File: src/rtl/operand_fetch_seq_if.sv
// operand_fetch_seq_if: decode-side start/operand signals and the
// shared 8-bit memory bus, grouped for the operand fetch sequencer.
interface operand_fetch_seq_if #(
  parameter int ADDR_W = 16,
  parameter int DATA_W = 8
);
  logic              i_start;
  logic [2:0]        i_mode;
  logic [ADDR_W-1:0] i_pc;
  logic [DATA_W-1:0] i_x;
  logic [DATA_W-1:0] i_y;
  logic [DATA_W-1:0] i_rdata;
  logic [ADDR_W-1:0] o_addr;
  logic              o_rd;
  logic              o_pc_inc;
  logic [DATA_W-1:0] o_operand;
  logic [ADDR_W-1:0] o_eff_addr;
  logic              o_page_cross;
  logic              o_busy;
  logic              o_done;

  modport master (
    output i_start, i_mode, i_pc, i_x, i_y, i_rdata,
    input  o_addr, o_rd, o_pc_inc, o_operand,
    input  o_eff_addr, o_page_cross, o_busy, o_done
  );

  modport slave (
    input  i_start, i_mode, i_pc, i_x, i_y, i_rdata,
    output o_addr, o_rd, o_pc_inc, o_operand,
    output o_eff_addr, o_page_cross, o_busy, o_done
  );
endinterface

File: src/rtl/operand_fetch_seq.sv
// operand_fetch_seq: 6502 operand fetch / effective address sequencer.
// Optional macro OFS_PAGE_CROSS_CYCLE_EN adds the ABX/ABY page-fix cycle.
module operand_fetch_seq #(
  parameter int ADDR_W = 16,
  parameter int DATA_W = 8
) (
  input logic              i_clk,
  input logic              i_rst,
  operand_fetch_seq_if.slave bus
);

  localparam int HW = ADDR_W - DATA_W;

  typedef enum logic [2:0] {
    S_IDLE, S_FETCH_LO, S_FETCH_HI, S_INDEX,
    S_FIX_HI, S_READ_OP, S_DONE
  } state_t;

  typedef enum logic [2:0] {
    M_IMM, M_ZP, M_ZPX, M_ABS,
    M_ABX, M_ABY, M_ZPY, M_IMP
  } mode_t;

  state_t            state_q, state_d;
  mode_t             mode_q, mode_d;
  logic [ADDR_W-1:0] pc_q, pc_d;
  logic [DATA_W-1:0] x_q, x_d;
  logic [DATA_W-1:0] y_q, y_d;
  logic [DATA_W-1:0] lo_q, lo_d;
  logic [DATA_W-1:0] hi_q, hi_d;
  logic [DATA_W-1:0] op_q, op_d;
  logic [ADDR_W-1:0] eff_q, eff_d;
  logic              pg_q, pg_d;
  logic [ADDR_W-1:0] addr_q, addr_d;

  logic [ADDR_W-1:0] addr;
  logic              rd;
  logic              pc_inc;
  logic [DATA_W-1:0] idx;
  logic [DATA_W:0]   sum;

  // Y indexes ABY/ZPY, X everything else; low-byte add keeps its carry
  always_comb begin
    idx = ((mode_q == M_ABY) || (mode_q == M_ZPY)) ? y_q : x_q;
    sum = {1'b0, lo_q} + {1'b0, idx};
  end

  // Next-state, bus cycle and datapath update
  always_comb begin
    state_d = state_q;
    mode_d  = mode_q;
    pc_d    = pc_q;
    x_d     = x_q;
    y_d     = y_q;
    lo_d    = lo_q;
    hi_d    = hi_q;
    op_d    = op_q;
    eff_d   = eff_q;
    pg_d    = pg_q;
    rd      = 1'b0;
    pc_inc  = 1'b0;
    addr    = addr_q;
    unique case (state_q)
      S_IDLE: begin
        if (bus.i_start) begin
          mode_d = mode_t'(bus.i_mode);
          pc_d   = bus.i_pc;
          x_d    = bus.i_x;
          y_d    = bus.i_y;
          pg_d   = 1'b0;
          if (mode_t'(bus.i_mode) == M_IMP) begin
            op_d    = '0;
            eff_d   = '0;
            state_d = S_DONE;
          end else begin
            state_d = S_FETCH_LO;
          end
        end
      end
      S_FETCH_LO: begin
        rd     = 1'b1;
        pc_inc = 1'b1;
        addr   = pc_q;
        lo_d   = bus.i_rdata;
        unique case (mode_q)
          M_IMM: begin
            op_d    = bus.i_rdata;
            eff_d   = pc_q;
            state_d = S_DONE;
          end
          M_ZP: begin
            eff_d   = {{HW{1'b0}}, bus.i_rdata};
            state_d = S_READ_OP;
          end
          M_ZPX, M_ZPY: state_d = S_INDEX;
          default:      state_d = S_FETCH_HI;
        endcase
      end
      S_FETCH_HI: begin
        rd     = 1'b1;
        pc_inc = 1'b1;
        addr   = pc_q + ADDR_W'(1);
        hi_d   = bus.i_rdata;
        if (mode_q == M_ABS) begin
          eff_d   = {bus.i_rdata, lo_q};
          state_d = S_READ_OP;
        end else begin
          eff_d = {bus.i_rdata, lo_q} + {{HW{1'b0}}, idx};
          pg_d  = sum[DATA_W];
`ifdef OFS_PAGE_CROSS_CYCLE_EN
          state_d = sum[DATA_W] ? S_FIX_HI : S_READ_OP;
`else
          state_d = S_READ_OP;
`endif
        end
      end
      S_INDEX: begin
        rd      = 1'b1;
        addr    = {{HW{1'b0}}, lo_q};
        eff_d   = {{HW{1'b0}}, sum[DATA_W-1:0]};
        state_d = S_READ_OP;
      end
      S_FIX_HI: begin
        rd      = 1'b1;
        addr    = {hi_q, eff_q[DATA_W-1:0]};
        state_d = S_READ_OP;
      end
      S_READ_OP: begin
        rd      = 1'b1;
        addr    = eff_q;
        op_d    = bus.i_rdata;
        state_d = S_DONE;
      end
      S_DONE:  state_d = S_IDLE;
      default: state_d = S_IDLE;
    endcase
    addr_d = addr;
  end

  // State and datapath registers
  always_ff @(posedge i_clk or posedge i_rst) begin
    if (i_rst) begin
      state_q <= S_IDLE;
      mode_q  <= M_IMM;
      pc_q    <= '0;
      x_q     <= '0;
      y_q     <= '0;
      lo_q    <= '0;
      hi_q    <= '0;
      op_q    <= '0;
      eff_q   <= '0;
      pg_q    <= 1'b0;
      addr_q  <= '0;
    end else begin
      state_q <= state_d;
      mode_q  <= mode_d;
      pc_q    <= pc_d;
      x_q     <= x_d;
      y_q     <= y_d;
      lo_q    <= lo_d;
      hi_q    <= hi_d;
      op_q    <= op_d;
      eff_q   <= eff_d;
      pg_q    <= pg_d;
      addr_q  <= addr_d;
    end
  end

  // Bus and status outputs
  always_comb begin
    bus.o_addr       = addr;
    bus.o_rd         = rd;
    bus.o_pc_inc     = pc_inc;
    bus.o_operand    = op_q;
    bus.o_eff_addr   = eff_q;
    bus.o_page_cross = pg_q;
    bus.o_busy       = (state_q != S_IDLE);
    bus.o_done       = (state_q == S_DONE);
  end

endmodule

File: src/flat_wrapper.sv
// flat-port wrapper written by rule: the top's interface ports become plain ports
module operand_fetch_seq_flat 
#(
  parameter int ADDR_W = 16,
  parameter int DATA_W = 8
)
  (i_clk, i_rst, bus_i_start, bus_i_mode, bus_i_pc, bus_i_x, bus_i_y, bus_i_rdata, bus_o_addr, bus_o_rd, bus_o_pc_inc, bus_o_operand, bus_o_eff_addr, bus_o_page_cross, bus_o_busy, bus_o_done);
  operand_fetch_seq_if #(.ADDR_W(ADDR_W), .DATA_W(DATA_W)) bus_i ();
  input logic i_clk;
  input logic i_rst;
  input wire logic [$bits(bus_i.i_start)-1:0] bus_i_start;
  input wire logic [$bits(bus_i.i_mode)-1:0] bus_i_mode;
  input wire logic [$bits(bus_i.i_pc)-1:0] bus_i_pc;
  input wire logic [$bits(bus_i.i_x)-1:0] bus_i_x;
  input wire logic [$bits(bus_i.i_y)-1:0] bus_i_y;
  input wire logic [$bits(bus_i.i_rdata)-1:0] bus_i_rdata;
  output wire logic [$bits(bus_i.o_addr)-1:0] bus_o_addr;
  output wire logic [$bits(bus_i.o_rd)-1:0] bus_o_rd;
  output wire logic [$bits(bus_i.o_pc_inc)-1:0] bus_o_pc_inc;
  output wire logic [$bits(bus_i.o_operand)-1:0] bus_o_operand;
  output wire logic [$bits(bus_i.o_eff_addr)-1:0] bus_o_eff_addr;
  output wire logic [$bits(bus_i.o_page_cross)-1:0] bus_o_page_cross;
  output wire logic [$bits(bus_i.o_busy)-1:0] bus_o_busy;
  output wire logic [$bits(bus_i.o_done)-1:0] bus_o_done;
  assign bus_i.i_start = bus_i_start;
  assign bus_i.i_mode = bus_i_mode;
  assign bus_i.i_pc = bus_i_pc;
  assign bus_i.i_x = bus_i_x;
  assign bus_i.i_y = bus_i_y;
  assign bus_i.i_rdata = bus_i_rdata;
  assign bus_o_addr = bus_i.o_addr;
  assign bus_o_rd = bus_i.o_rd;
  assign bus_o_pc_inc = bus_i.o_pc_inc;
  assign bus_o_operand = bus_i.o_operand;
  assign bus_o_eff_addr = bus_i.o_eff_addr;
  assign bus_o_page_cross = bus_i.o_page_cross;
  assign bus_o_busy = bus_i.o_busy;
  assign bus_o_done = bus_i.o_done;
  operand_fetch_seq #(.ADDR_W(ADDR_W), .DATA_W(DATA_W)) u_core (.i_clk(i_clk), .i_rst(i_rst), .bus(bus_i));
endmodule
File: config.mk
export PLATFORM = ihp-sg13g2
export DESIGN_NAME = operand_fetch_seq_flat
export DESIGN_NICKNAME = d
export VERILOG_FILES = /design/src/rtl/operand_fetch_seq_if.sv /design/src/rtl/operand_fetch_seq.sv /design/src/flat_wrapper.sv
export SDC_FILE = /design/constraint.sdc
export NUM_CORES = 1
export LEC_CHECK = 0
export BUFFER_PORTS_ARGS = -buffer_cell sg13g2_buf_2
export CAP_MARGIN = 5
export CORE_UTILIZATION = 53
export CTS_BUF_LIST = sg13g2_buf_8
export DETAILED_ROUTE_END_ITERATION = 6
export PLACE_DENSITY = 0.86
export RECOVER_POWER = 50
export SKIP_LAST_GASP = 1
export SLEW_MARGIN = 10
export SYNTH_ARGS = -nofsm -noshare
export SYNTH_HDL_FRONTEND = slang
export SYNTH_SLANG_ARGS = --single-unit
File: constraint.sdc
create_clock -name i_clk -period 2 [get_ports i_clk]
set_input_delay 0 -clock i_clk [delete_from_list [all_inputs] [get_ports i_clk]]
set_output_delay 0 -clock i_clk [all_outputs]
set_load 0.02 [all_outputs]
==> impl_metrics.toml, run 1 <==
[global_routing]
antenna_found_initial = 0
grt_pass1_vias = 5053
grt_overflow_total = 0
grt_max_degree = 17
grt_pass1_wl_mm = 34.70
grtUsageTotal = 0.09895

[finish]
final_common_cell = "buf_1"
diodes = 0
seq_area_sq_um = 4661
nets = 811
stdcell_count = 764
area_growth_pct = 16.64
utilization = 0.6361
multiInputGateArea_sq_um = 4832
drive_above_1_share = 0.1361
fill_cells = 891
layout_common_cells = "104 x buf_1, 91 x dfrbpq_1, 70 x buf_2"

[worst_setup_path]
crit_family = "simple AND/OR/NAND/NOR gates"
cp_max_fo = 6
crit_chain = "and4_2, and3_2, nand3_1, nor2_2, nand3_1, nor2_2, buf_1, nand2_1, xor2_1, o21ai_1, buf_2"
crit_slowest_cell = "dfrbpq_2"
crit_buf_inv = 2
startpoint_type = "flop"
endpoint_kind = "output pin"
crit_type = "flop to output pin"
cpPeakStageDelay_ps = 220
critical_path_arrival_ps = 1910
crit_required_ps = 2000
r2r_setup_slack_ps = 120

[floorplan]
num_rows = 36
dieWidth_um = 174.4
die-area_sq_um = 30400
num_io_pins = 91
nWellTaps = 0
die_y_um = 174.4
initial_core_util = 0.5454
coreArea_sq_um = 18880

[timing]
setup-tns-final_ps = 0
whs_ps = 22.51
fin_crit_ps = 1915
fin_crit_sh = 0.9573
maxSlewHeadroom = 0.8742
setup_viol = 0
max_freq_ghz = 0.5223
fin_skew_ps = 6.348
hold_viol_final = 0
worstMarginPinSlew_ps = 315.4
drv_fanout = 1
maxSlewViolCount = 0

[outcome]
status = "finished, violations left"
violations = "fanout limit"

[route]
drt_iter0_drc = 560
highest_layer = "Metal5"
wl_mm = 22.86
postRouteAntennaNets = 0
avgViaCountPerCell = 6.869
dr_wl_metal3_mm = 9.704
wl_metal4_mm = 1.905
drc = 0
num_vias = 5248
post_drt_wl_per_cell_um = 29.92
wl_metal2_mm = 11.23
first_pass_iters = 5

[synthesis]
yosys_warnings = 1
synth_area_sq_um = 10290
ys_types = 39
syn_nets = 640
ys.flop_type = "dfrbpq_1"
synthCells = 594
ys_seq_area_frac = 0.4521
yosys_register_bits = 95
post_synth.cell_area_avg_sq_um = 17.33

[job]
maxCapViolCount = 0

[clock_network]
cts_tree = "done"
clkTransAtPathRegs_ps = 30
htreeDepth = 4
numCtsBuffers = 17
cts.sinks = 95
cts_buffer_depth = 2
clk_latency_ps = 230
ctsRootBufferMaster = "buf_8"

[place]
io_buffers = 90
place_congestion = 0.5109
dp_cells = 685
dp_hpwl_mm = 16.95

[pwr]
combPwrFrac = 0.437
pwr-share-clk = 0.111
p_switching_uw = 3351
power_density_nw_per_um2 = 806.4
seq_power_share = 0.452
peakVddDrop_mv = 12.84
switching_share = 0.3460
internal-power_uw = 6332
p_leak_uw = 0.5209
p_total_uw = 9683

[hold_path]
hold_class = "input pin to flop"
-- through the flow --
stage	cell area, sq um	setup slack, ps
final	12010	85.41
after global routing	12010	-53.99
after CTS	11870	8.466
after detailed placement	10850	97.03
after global placement	10850	245.8
after floorplan	10290	153.9
-- synthesized netlist by cell type (all sizes together) (3+ instances only) --
| library cell | number | area share |
|---|---|---|
| a21o | 8 | 0.0099 |
| a21oi | 20 | 0.018 |
| a221oi | 9 | 0.013 |
| a22oi | 24 | 0.025 |
| and2 | 20 | 0.018 |
| and3 | 7 | 0.0086 |
| buf | 58 | 0.066 |
| dfrbpq | 95 | 0.45 |
| inv | 21 | 0.011 |
| mux2 | 70 | 0.12 |
| mux4 | 3 | 0.011 |
| nand2 | 41 | 0.029 |
| nand2b | 4 | 0.0035 |
| nand3 | 31 | 0.027 |
| nand3b | 3 | 0.0037 |
| nand4 | 19 | 0.020 |
| nor2 | 42 | 0.030 |
| nor2b | 6 | 0.0053 |
| nor3 | 10 | 0.011 |
| o21ai | 56 | 0.049 |
| or2 | 6 | 0.0053 |
| or4 | 6 | 0.0085 |
| xnor2 | 17 | 0.024 |
| xor2 | 13 | 0.018 |
-- registers in the layout, indices dropped and copies added (netlist names) --
name and flops:
u_core.addr_q 16, u_core.bus.o_operand 8, u_core.state_q 3, u_core.bus.o_eff_addr 16
u_core.pc_q 16, u_core.hi_q 8, u_core.y_q 8, u_core.x_q 8
u_core.bus.o_page_cross 1, u_core.lo_q 8, u_core.mode_q 3
-- worst paths after layout --
| path | start | to | depth (start not counted) |
|---|---|---|---|
| worst max register to register | u_core.lo_q[1] | u_core.bus.o_eff_addr[15] | 12 |
| max in group asynchronous | i_rst | u_core.bus.o_eff_addr[8] | 4 |
| worst min register to register | u_core.bus.o_operand[6] | u_core.bus.o_operand[6] | 2 |
| min in group asynchronous | i_rst | u_core.bus.o_operand[6] | 2 |
| worst max-delay path | u_core.pc_q[2] | bus_o_addr[13] | 11 |
| worst min-delay path | bus_i_rdata[6] | u_core.bus.o_operand[6] | 3 |
-- what timing repair did --
item                       in CTS  in global routing
setup buffers                   1                 23
gates cloned                    0                  0
hold endpoints to repair       39                  0
hold buffers                   37                  0
setup endpoints to repair       1                 11
pin swaps                       0                  9
gates resized for setup         0                  9
-- power groups by stage --
stage / Combinational (uW) / Sequential, uW / Clock [uW]
finish: 4230 / 4380 / 1070
global route: 4610 / 4470 / 1150
CTS: 4060 / 4380 / 1080
detailed placement: 3990 / 4400 / 0
global placement: 3850 / 4360 / 0
floorplan: 3300 / 4210 / 0
-- worst register-to-register path: stages, from the launching register on --
cell	delay [ps]
dfrbpq_1	240
buf_2	140
nand4_1	140
nand3_1	100
nor3_2	70
o21ai_1	150
nand4_1	200
buf_1	120
nand3_1	80
nand3_1	120
buf_2	140
or4_1	210
nand3_1	40
-- cell families after synthesis --
| group | after synthesis | synth area share |
|---|---|---|
| AOI/OAI and AO/OA | 117 | 0.1154 |
| and+or+nand+nor | 199 | 0.1766 |
| DFF | 95 | 0.4521 |
| xor gates and xnor gates | 30 | 0.04230 |
| muxes | 73 | 0.1348 |
| buffers and inverters | 80 | 0.07879 |
-- metal layers --
metal	track usage	vias to the layer above
Metal5	0	-
Metal4	0.006098	6
Metal3	0.1484	298
Metal2	0.2545	2434
Metal1	-	2510
-- area by class of cell --
type	count	share of cell area
Multi-Input combinational cell	419	0.4024
Sequential cell	95	0.3882
Timing Repair Buffer	211	0.1661
Clock buffer	17	0.03339
Inverter	21	0.009519
Clock inverter	1	0.0004533
(Power assumes the default switching activity.)
==> run 2: changes to the inputs <==
Settings changed: CORE_ASPECT_RATIO set to 1.4, CORE_MARGIN set to 25, PLACE_DENSITY 0.86 to 0.88.
==> impl_metrics.toml, run 2 (synthesized netlist as in run 1, its figures left out) <==
[floorplan]
num_io_pins = 91
die-area_sq_um = 36060
nWellTaps = 0
coreArea_sq_um = 19040
initial_core_util = 0.5408
num_rows = 43
dieWidth_um = 167.8
die_y_um = 214.9

[timing]
max_freq_ghz = 0.5342
maxSlewHeadroom = 0.8427
rsz0062_at_grt = "true"
setup_ws_ps = 128.0
whs_ps = 20.29
maxSlewViolCount = 0
drv_fanout = 1
worstMarginPinSlew_ps = 394.3
fin_crit_ps = 1872
hold_viol_final = 0
setup_viol = 0
fin_crit_sh = 0.9360
fin_skew_ps = 5.949

[global_routing]
antenna_found_initial = 0
grt_pass1_wl_mm = 34.28
grt_max_degree = 17
grt_overflow_total = 0
grtUsageTotal = 0.08387
grt_pass1_vias = 5081

[clock_network]
ctsRootBufferMaster = "buf_8"
clk_latency_ps = 230
clkTransAtPathRegs_ps = 30
cts_tree = "done"
cts.sinks = 95
numCtsBuffers = 17
cts_buffer_depth = 2
htreeDepth = 4

[pwr]
peakVddDrop_mv = 20.15
p_leak_uw = 0.5239
switching_share = 0.3439
seq_power_share = 0.450
combPwrFrac = 0.439
pwr-share-clk = 0.111
power_density_nw_per_um2 = 804.7
internal-power_uw = 6375
p_switching_uw = 3343

[finish]
area_growth_pct = 17.31
stdcell_count = 769
multiInputGateArea_sq_um = 4830
drive_above_1_share = 0.1365
fill_cells = 917
final_common_cell = "buf_1"
utilization = 0.6344
diodes = 0
seq_area_sq_um = 4661
layout_common_cells = "106 x buf_1, 91 x dfrbpq_1, 68 x mux2_1, 68 x buf_2, 56 x o21ai_1"
nets = 816

[worst_setup_path]
cp_max_fo = 8
cpPeakStageDelay_ps = 240
crit_chain = "xor2_1, nand2_2, buf_1, nor2_1, o21ai_1, nand4_1, nand3_1, nand3_1, buf_4, buf_1, o21ai_1, nand4_1"
crit_slowest_cell = "dfrbpq_1"
crit_type = "flop to flop"
crit_required_ps = 2100
endpoint_kind = "flop"
critical_path_arrival_ps = 1970
startpoint_type = "flop"

[hold_path]
hold_class = "input pin to flop"

[place]
dp_cells = 687
io_buffers = 90
place_congestion = 0.5260
pre_cts_slack_ps = 51.16
dp_hpwl_mm = 17.83

[outcome]
violations = "fanout limit"
status = "finished, violations left"

[route]
first_pass_iters = 5
dr_wl_metal3_mm = 9.332
wl_mm = 22.74
avgViaCountPerCell = 6.791
wl_metal2_mm = 11.39
drc = 0
postRouteAntennaNets = 0
drt_iter0_drc = 428
num_vias = 5222
wl_metal4_mm = 2.007
post_drt_wl_per_cell_um = 29.57

[job]
maxCapViolCount = 0
[run 2: cell types whose count changed in the layout (fill, tap and decap cells not counted)]
cell / change
buf_1: +2
and4_2: -1
buf_4: +4
buf_2: -2
and4_1: +1
dlygate4sd3_1: +1
[run 2: per-stage QoR]
step	total power (uW)	area [sq um]	TNS, ps
after global placement	8237	10880	0
after detailed placement	8440	10880	0
after floorplan	7508	10290	0
after global routing	10250	12080	-119.2
after CTS	9586	11940	0
final	9718	12080	0
[run 2: path summary, 6_finish.rpt]
kind / from / endpoint / slack, ps / cells after the start
min in group asynchronous: i_rst / u_core.bus.o_operand[6] / 150 / 2
worst min-delay path: bus_i_rdata[2] / u_core.bus.o_operand[2] / 20 / 3
max in group asynchronous: i_rst / u_core.pc_q[10] / 1240 / 5
worst max register to register: u_core.mode_q[1] / u_core.bus.o_eff_addr[11] / 130 / 12
worst min register to register: u_core.bus.o_page_cross / u_core.bus.o_page_cross / 300 / 2
worst max-delay path: u_core.mode_q[1] / u_core.bus.o_eff_addr[11] / 130 / 12
[run 2: final cells by class]
type                       count  area share
multi-input combinational    419      0.3999
sequential                    95      0.3860
timing repair buffer         216      0.1710
clock buffer                  17     0.03320
inverter                      21    0.009465
clock inverter                 1   0.0004507
[run 2: repair_timing]
item / CTS / global route
resized for setup: 1 / 3
setup buffers: 4 / 22
hold buffers: 38 / 0
pin swaps: 2 / 6
setup endpoints to repair: 1 / 10
hold endpoints to repair: 39 / 0
gates cloned: 0 / 0
[run 2: worst max-delay path: cells and delay by family, from the launching register on]
family	cells	cell delay, ps
and+or+nand+nor	6	780
xor gates and xnor gates	1	150
buffers and inverters	3	390
AOI/OAI and AO/OA	2	180
DFF	1	240
[run 2: power by group through the flow]
stage	clock, uW	combinational, uW	sequential, uW
floorplan	0	3300	4210
global placement	0	3890	4350
detailed placement	0	4040	4400
CTS	1090	4110	4380
global route	1150	4640	4460
finish	1070	4270	4380
[run 2: layer usage]
layer | GRT usage | part of all wire | vias to the layer above
Metal1 | - | - | 2519
Metal2 | 0.2200 | 0.50 | 2395
Metal3 | 0.1199 | 0.41 | 304
Metal4 | 0.009093 | 0.088 | 4
Metal5 | 0 | 0.00035 | -
==> run 3: changes to the inputs <==
Settings changed: CORE_MARGIN 25 to not set, MAX_ROUTING_LAYER set to Metal4.
==> impl_metrics.toml, run 3 (synthesized netlist as in run 1, its figures left out) <==
[floorplan]
initial_core_util = 0.5408
num_io_pins = 91
nWellTaps = 0
die-area_sq_um = 30540
dieWidth_um = 152.8
coreArea_sq_um = 19040
die_y_um = 199.9
num_rows = 43

[pwr]
peakVddDrop_mv = 10.68
power_density_nw_per_um2 = 806.7
p_total_uw = 9637
p_leak_uw = 0.5299

[worst_setup_path]
crit_required_ps = 2100
cpMostUsedCell = "nand4_1"
startpoint_type = "flop"
cp_max_fo = 7
cpPeakStageDelay_ps = 240
crit_slowest_cell = "dfrbpq_1"
crit_chain = "buf_1, nand4_1, nand4_1, nor3_2, o21ai_1, nand4_1, buf_2, nand3_1, nand3_1, buf_2, o21ai_1, nand4_1"
critical_path_arrival_ps = 2040
endpoint_kind = "flop"
crit_type = "flop to flop"

[global_routing]
grt_max_degree = 17
grt_pass1_wl_mm = 34.38
antenna_found_initial = 0
grt_util_metal4 = 0.003813
use_metal2 = 0.2761
grt.busiest_layer = "Metal2"
grt_pass1_vias = 5100
grt_overflow_total = 0
gr-usage-metal3 = 0.1343
grtUsageTotal = 0.1377

[clock_network]
ctsRootBufferMaster = "buf_8"
cts_tree = "done"
htreeDepth = 4
clkTransAtPathRegs_ps = 30
cts_buffer_depth = 2
clk_latency_ps = 230
numCtsBuffers = 17
cts.sinks = 95

[route]
postRouteAntennaNets = 0
drc = 0
drt_iter0_drc = 485
avgViaCountPerCell = 6.942
num_vias = 5241
post_drt_wl_per_cell_um = 29.73
first_pass_iters = 5
wl_mm = 22.45

[timing]
fin_crit_sh = 0.9719
fin_crit_ps = 1944
hold_viol_final = 0
maxSlewHeadroom = 0.8554
setup_ws_ps = 56.24
setup_viol = 0
whs_ps = 6.772
max_freq_ghz = 0.5145
maxSlewViolCount = 0
drv_fanout = 1
fin_skew_ps = 8.305
rsz0062_at_grt = "true"
worstMarginPinSlew_ps = 362.7

[place]
placed_cell_area_sq_um = 10870
pre_cts_slack_ps = 71.58
dp_hpwl_mm = 17.33
io_buffers = 90
place_congestion = 0.6460

[hold_path]
hold_class = "input pin to flop"

[finish]
drive_above_1_share = 0.1364
nets = 802
final_common_cell = "buf_1"
diodes = 0
layout_common_cells = "95 x buf_1, 91 x dfrbpq_1, 69 x buf_2"
final_cell_area_sq_um = 11950
fill_cells = 925
area_growth_pct = 16.04

[outcome]
violations = "fanout limit"
status = "finished, violations left"

[job]
maxCapViolCount = 0
-- run 3: worst paths after layout --
path / from / to / slack, ps / depth (start not counted)
min: bus_i_rdata[6] / u_core.bus.o_operand[6] / 7 / 3
max in group asynchronous: i_rst / u_core.pc_q[4] / 1140 / 5
max reg2reg: u_core.lo_q[0] / u_core.bus.o_eff_addr[14] / 60 / 12
min reg2reg: u_core.bus.o_operand[6] / u_core.bus.o_operand[6] / 310 / 2
max: u_core.lo_q[0] / u_core.bus.o_eff_addr[14] / 60 / 12
min in group asynchronous: i_rst / u_core.bus.o_operand[3] / 60 / 2
-- run 3: layer usage --
metal   wire (um)  part of all wire
Metal5          0                 0
Metal4       1818             0.081
Metal3       8807              0.39
Metal2      11820              0.53
-- run 3: power breakdown --
part	total, uW	switching [uW]	internal, uW
combinational	4150	2280	1870
clock	1070	448	620
sequential	4410	595	3820
-- run 3: layout make-up --
class,count,area (sq um),area share
clock buffers,17,401.0,0.03357
inverters,21,114.3,0.009569
multi-input cells,419,4830,0.4043
flip-flops and latches,95,4661,0.3902
clock inverters,1,5.443,0.0004557
repair buffers,202,1934,0.1619
-- run 3: timing repair --
| item | CTS | global route |
|---|---|---|
| setup endpoints to repair | 2 | 11 |
| hold endpoints to repair | 38 | 0 |
| gates resized for setup | 0 | 5 |
| setup buffers | 2 | 12 |
| pin swaps | 1 | 6 |
| hold buffers | 37 | 0 |
-- run 3: critical path, delay by kind of cell, from the launching register on --
kind	cells	cell delay, ps
AOI/OAI and AO/OA	2	270
DFF	1	240
and+or+nand+nor	7	900
buffers and inverters	3	410
-- run 3: through the flow --
stage	instances	util	setup TNS, ps
floorplan	594	-	0
global placement	686	0.5712	0
detailed placement	686	0.5712	0
CTS	743	0.6250	0
global route	755	0.6275	-480.9
finish	755	0.6275	0
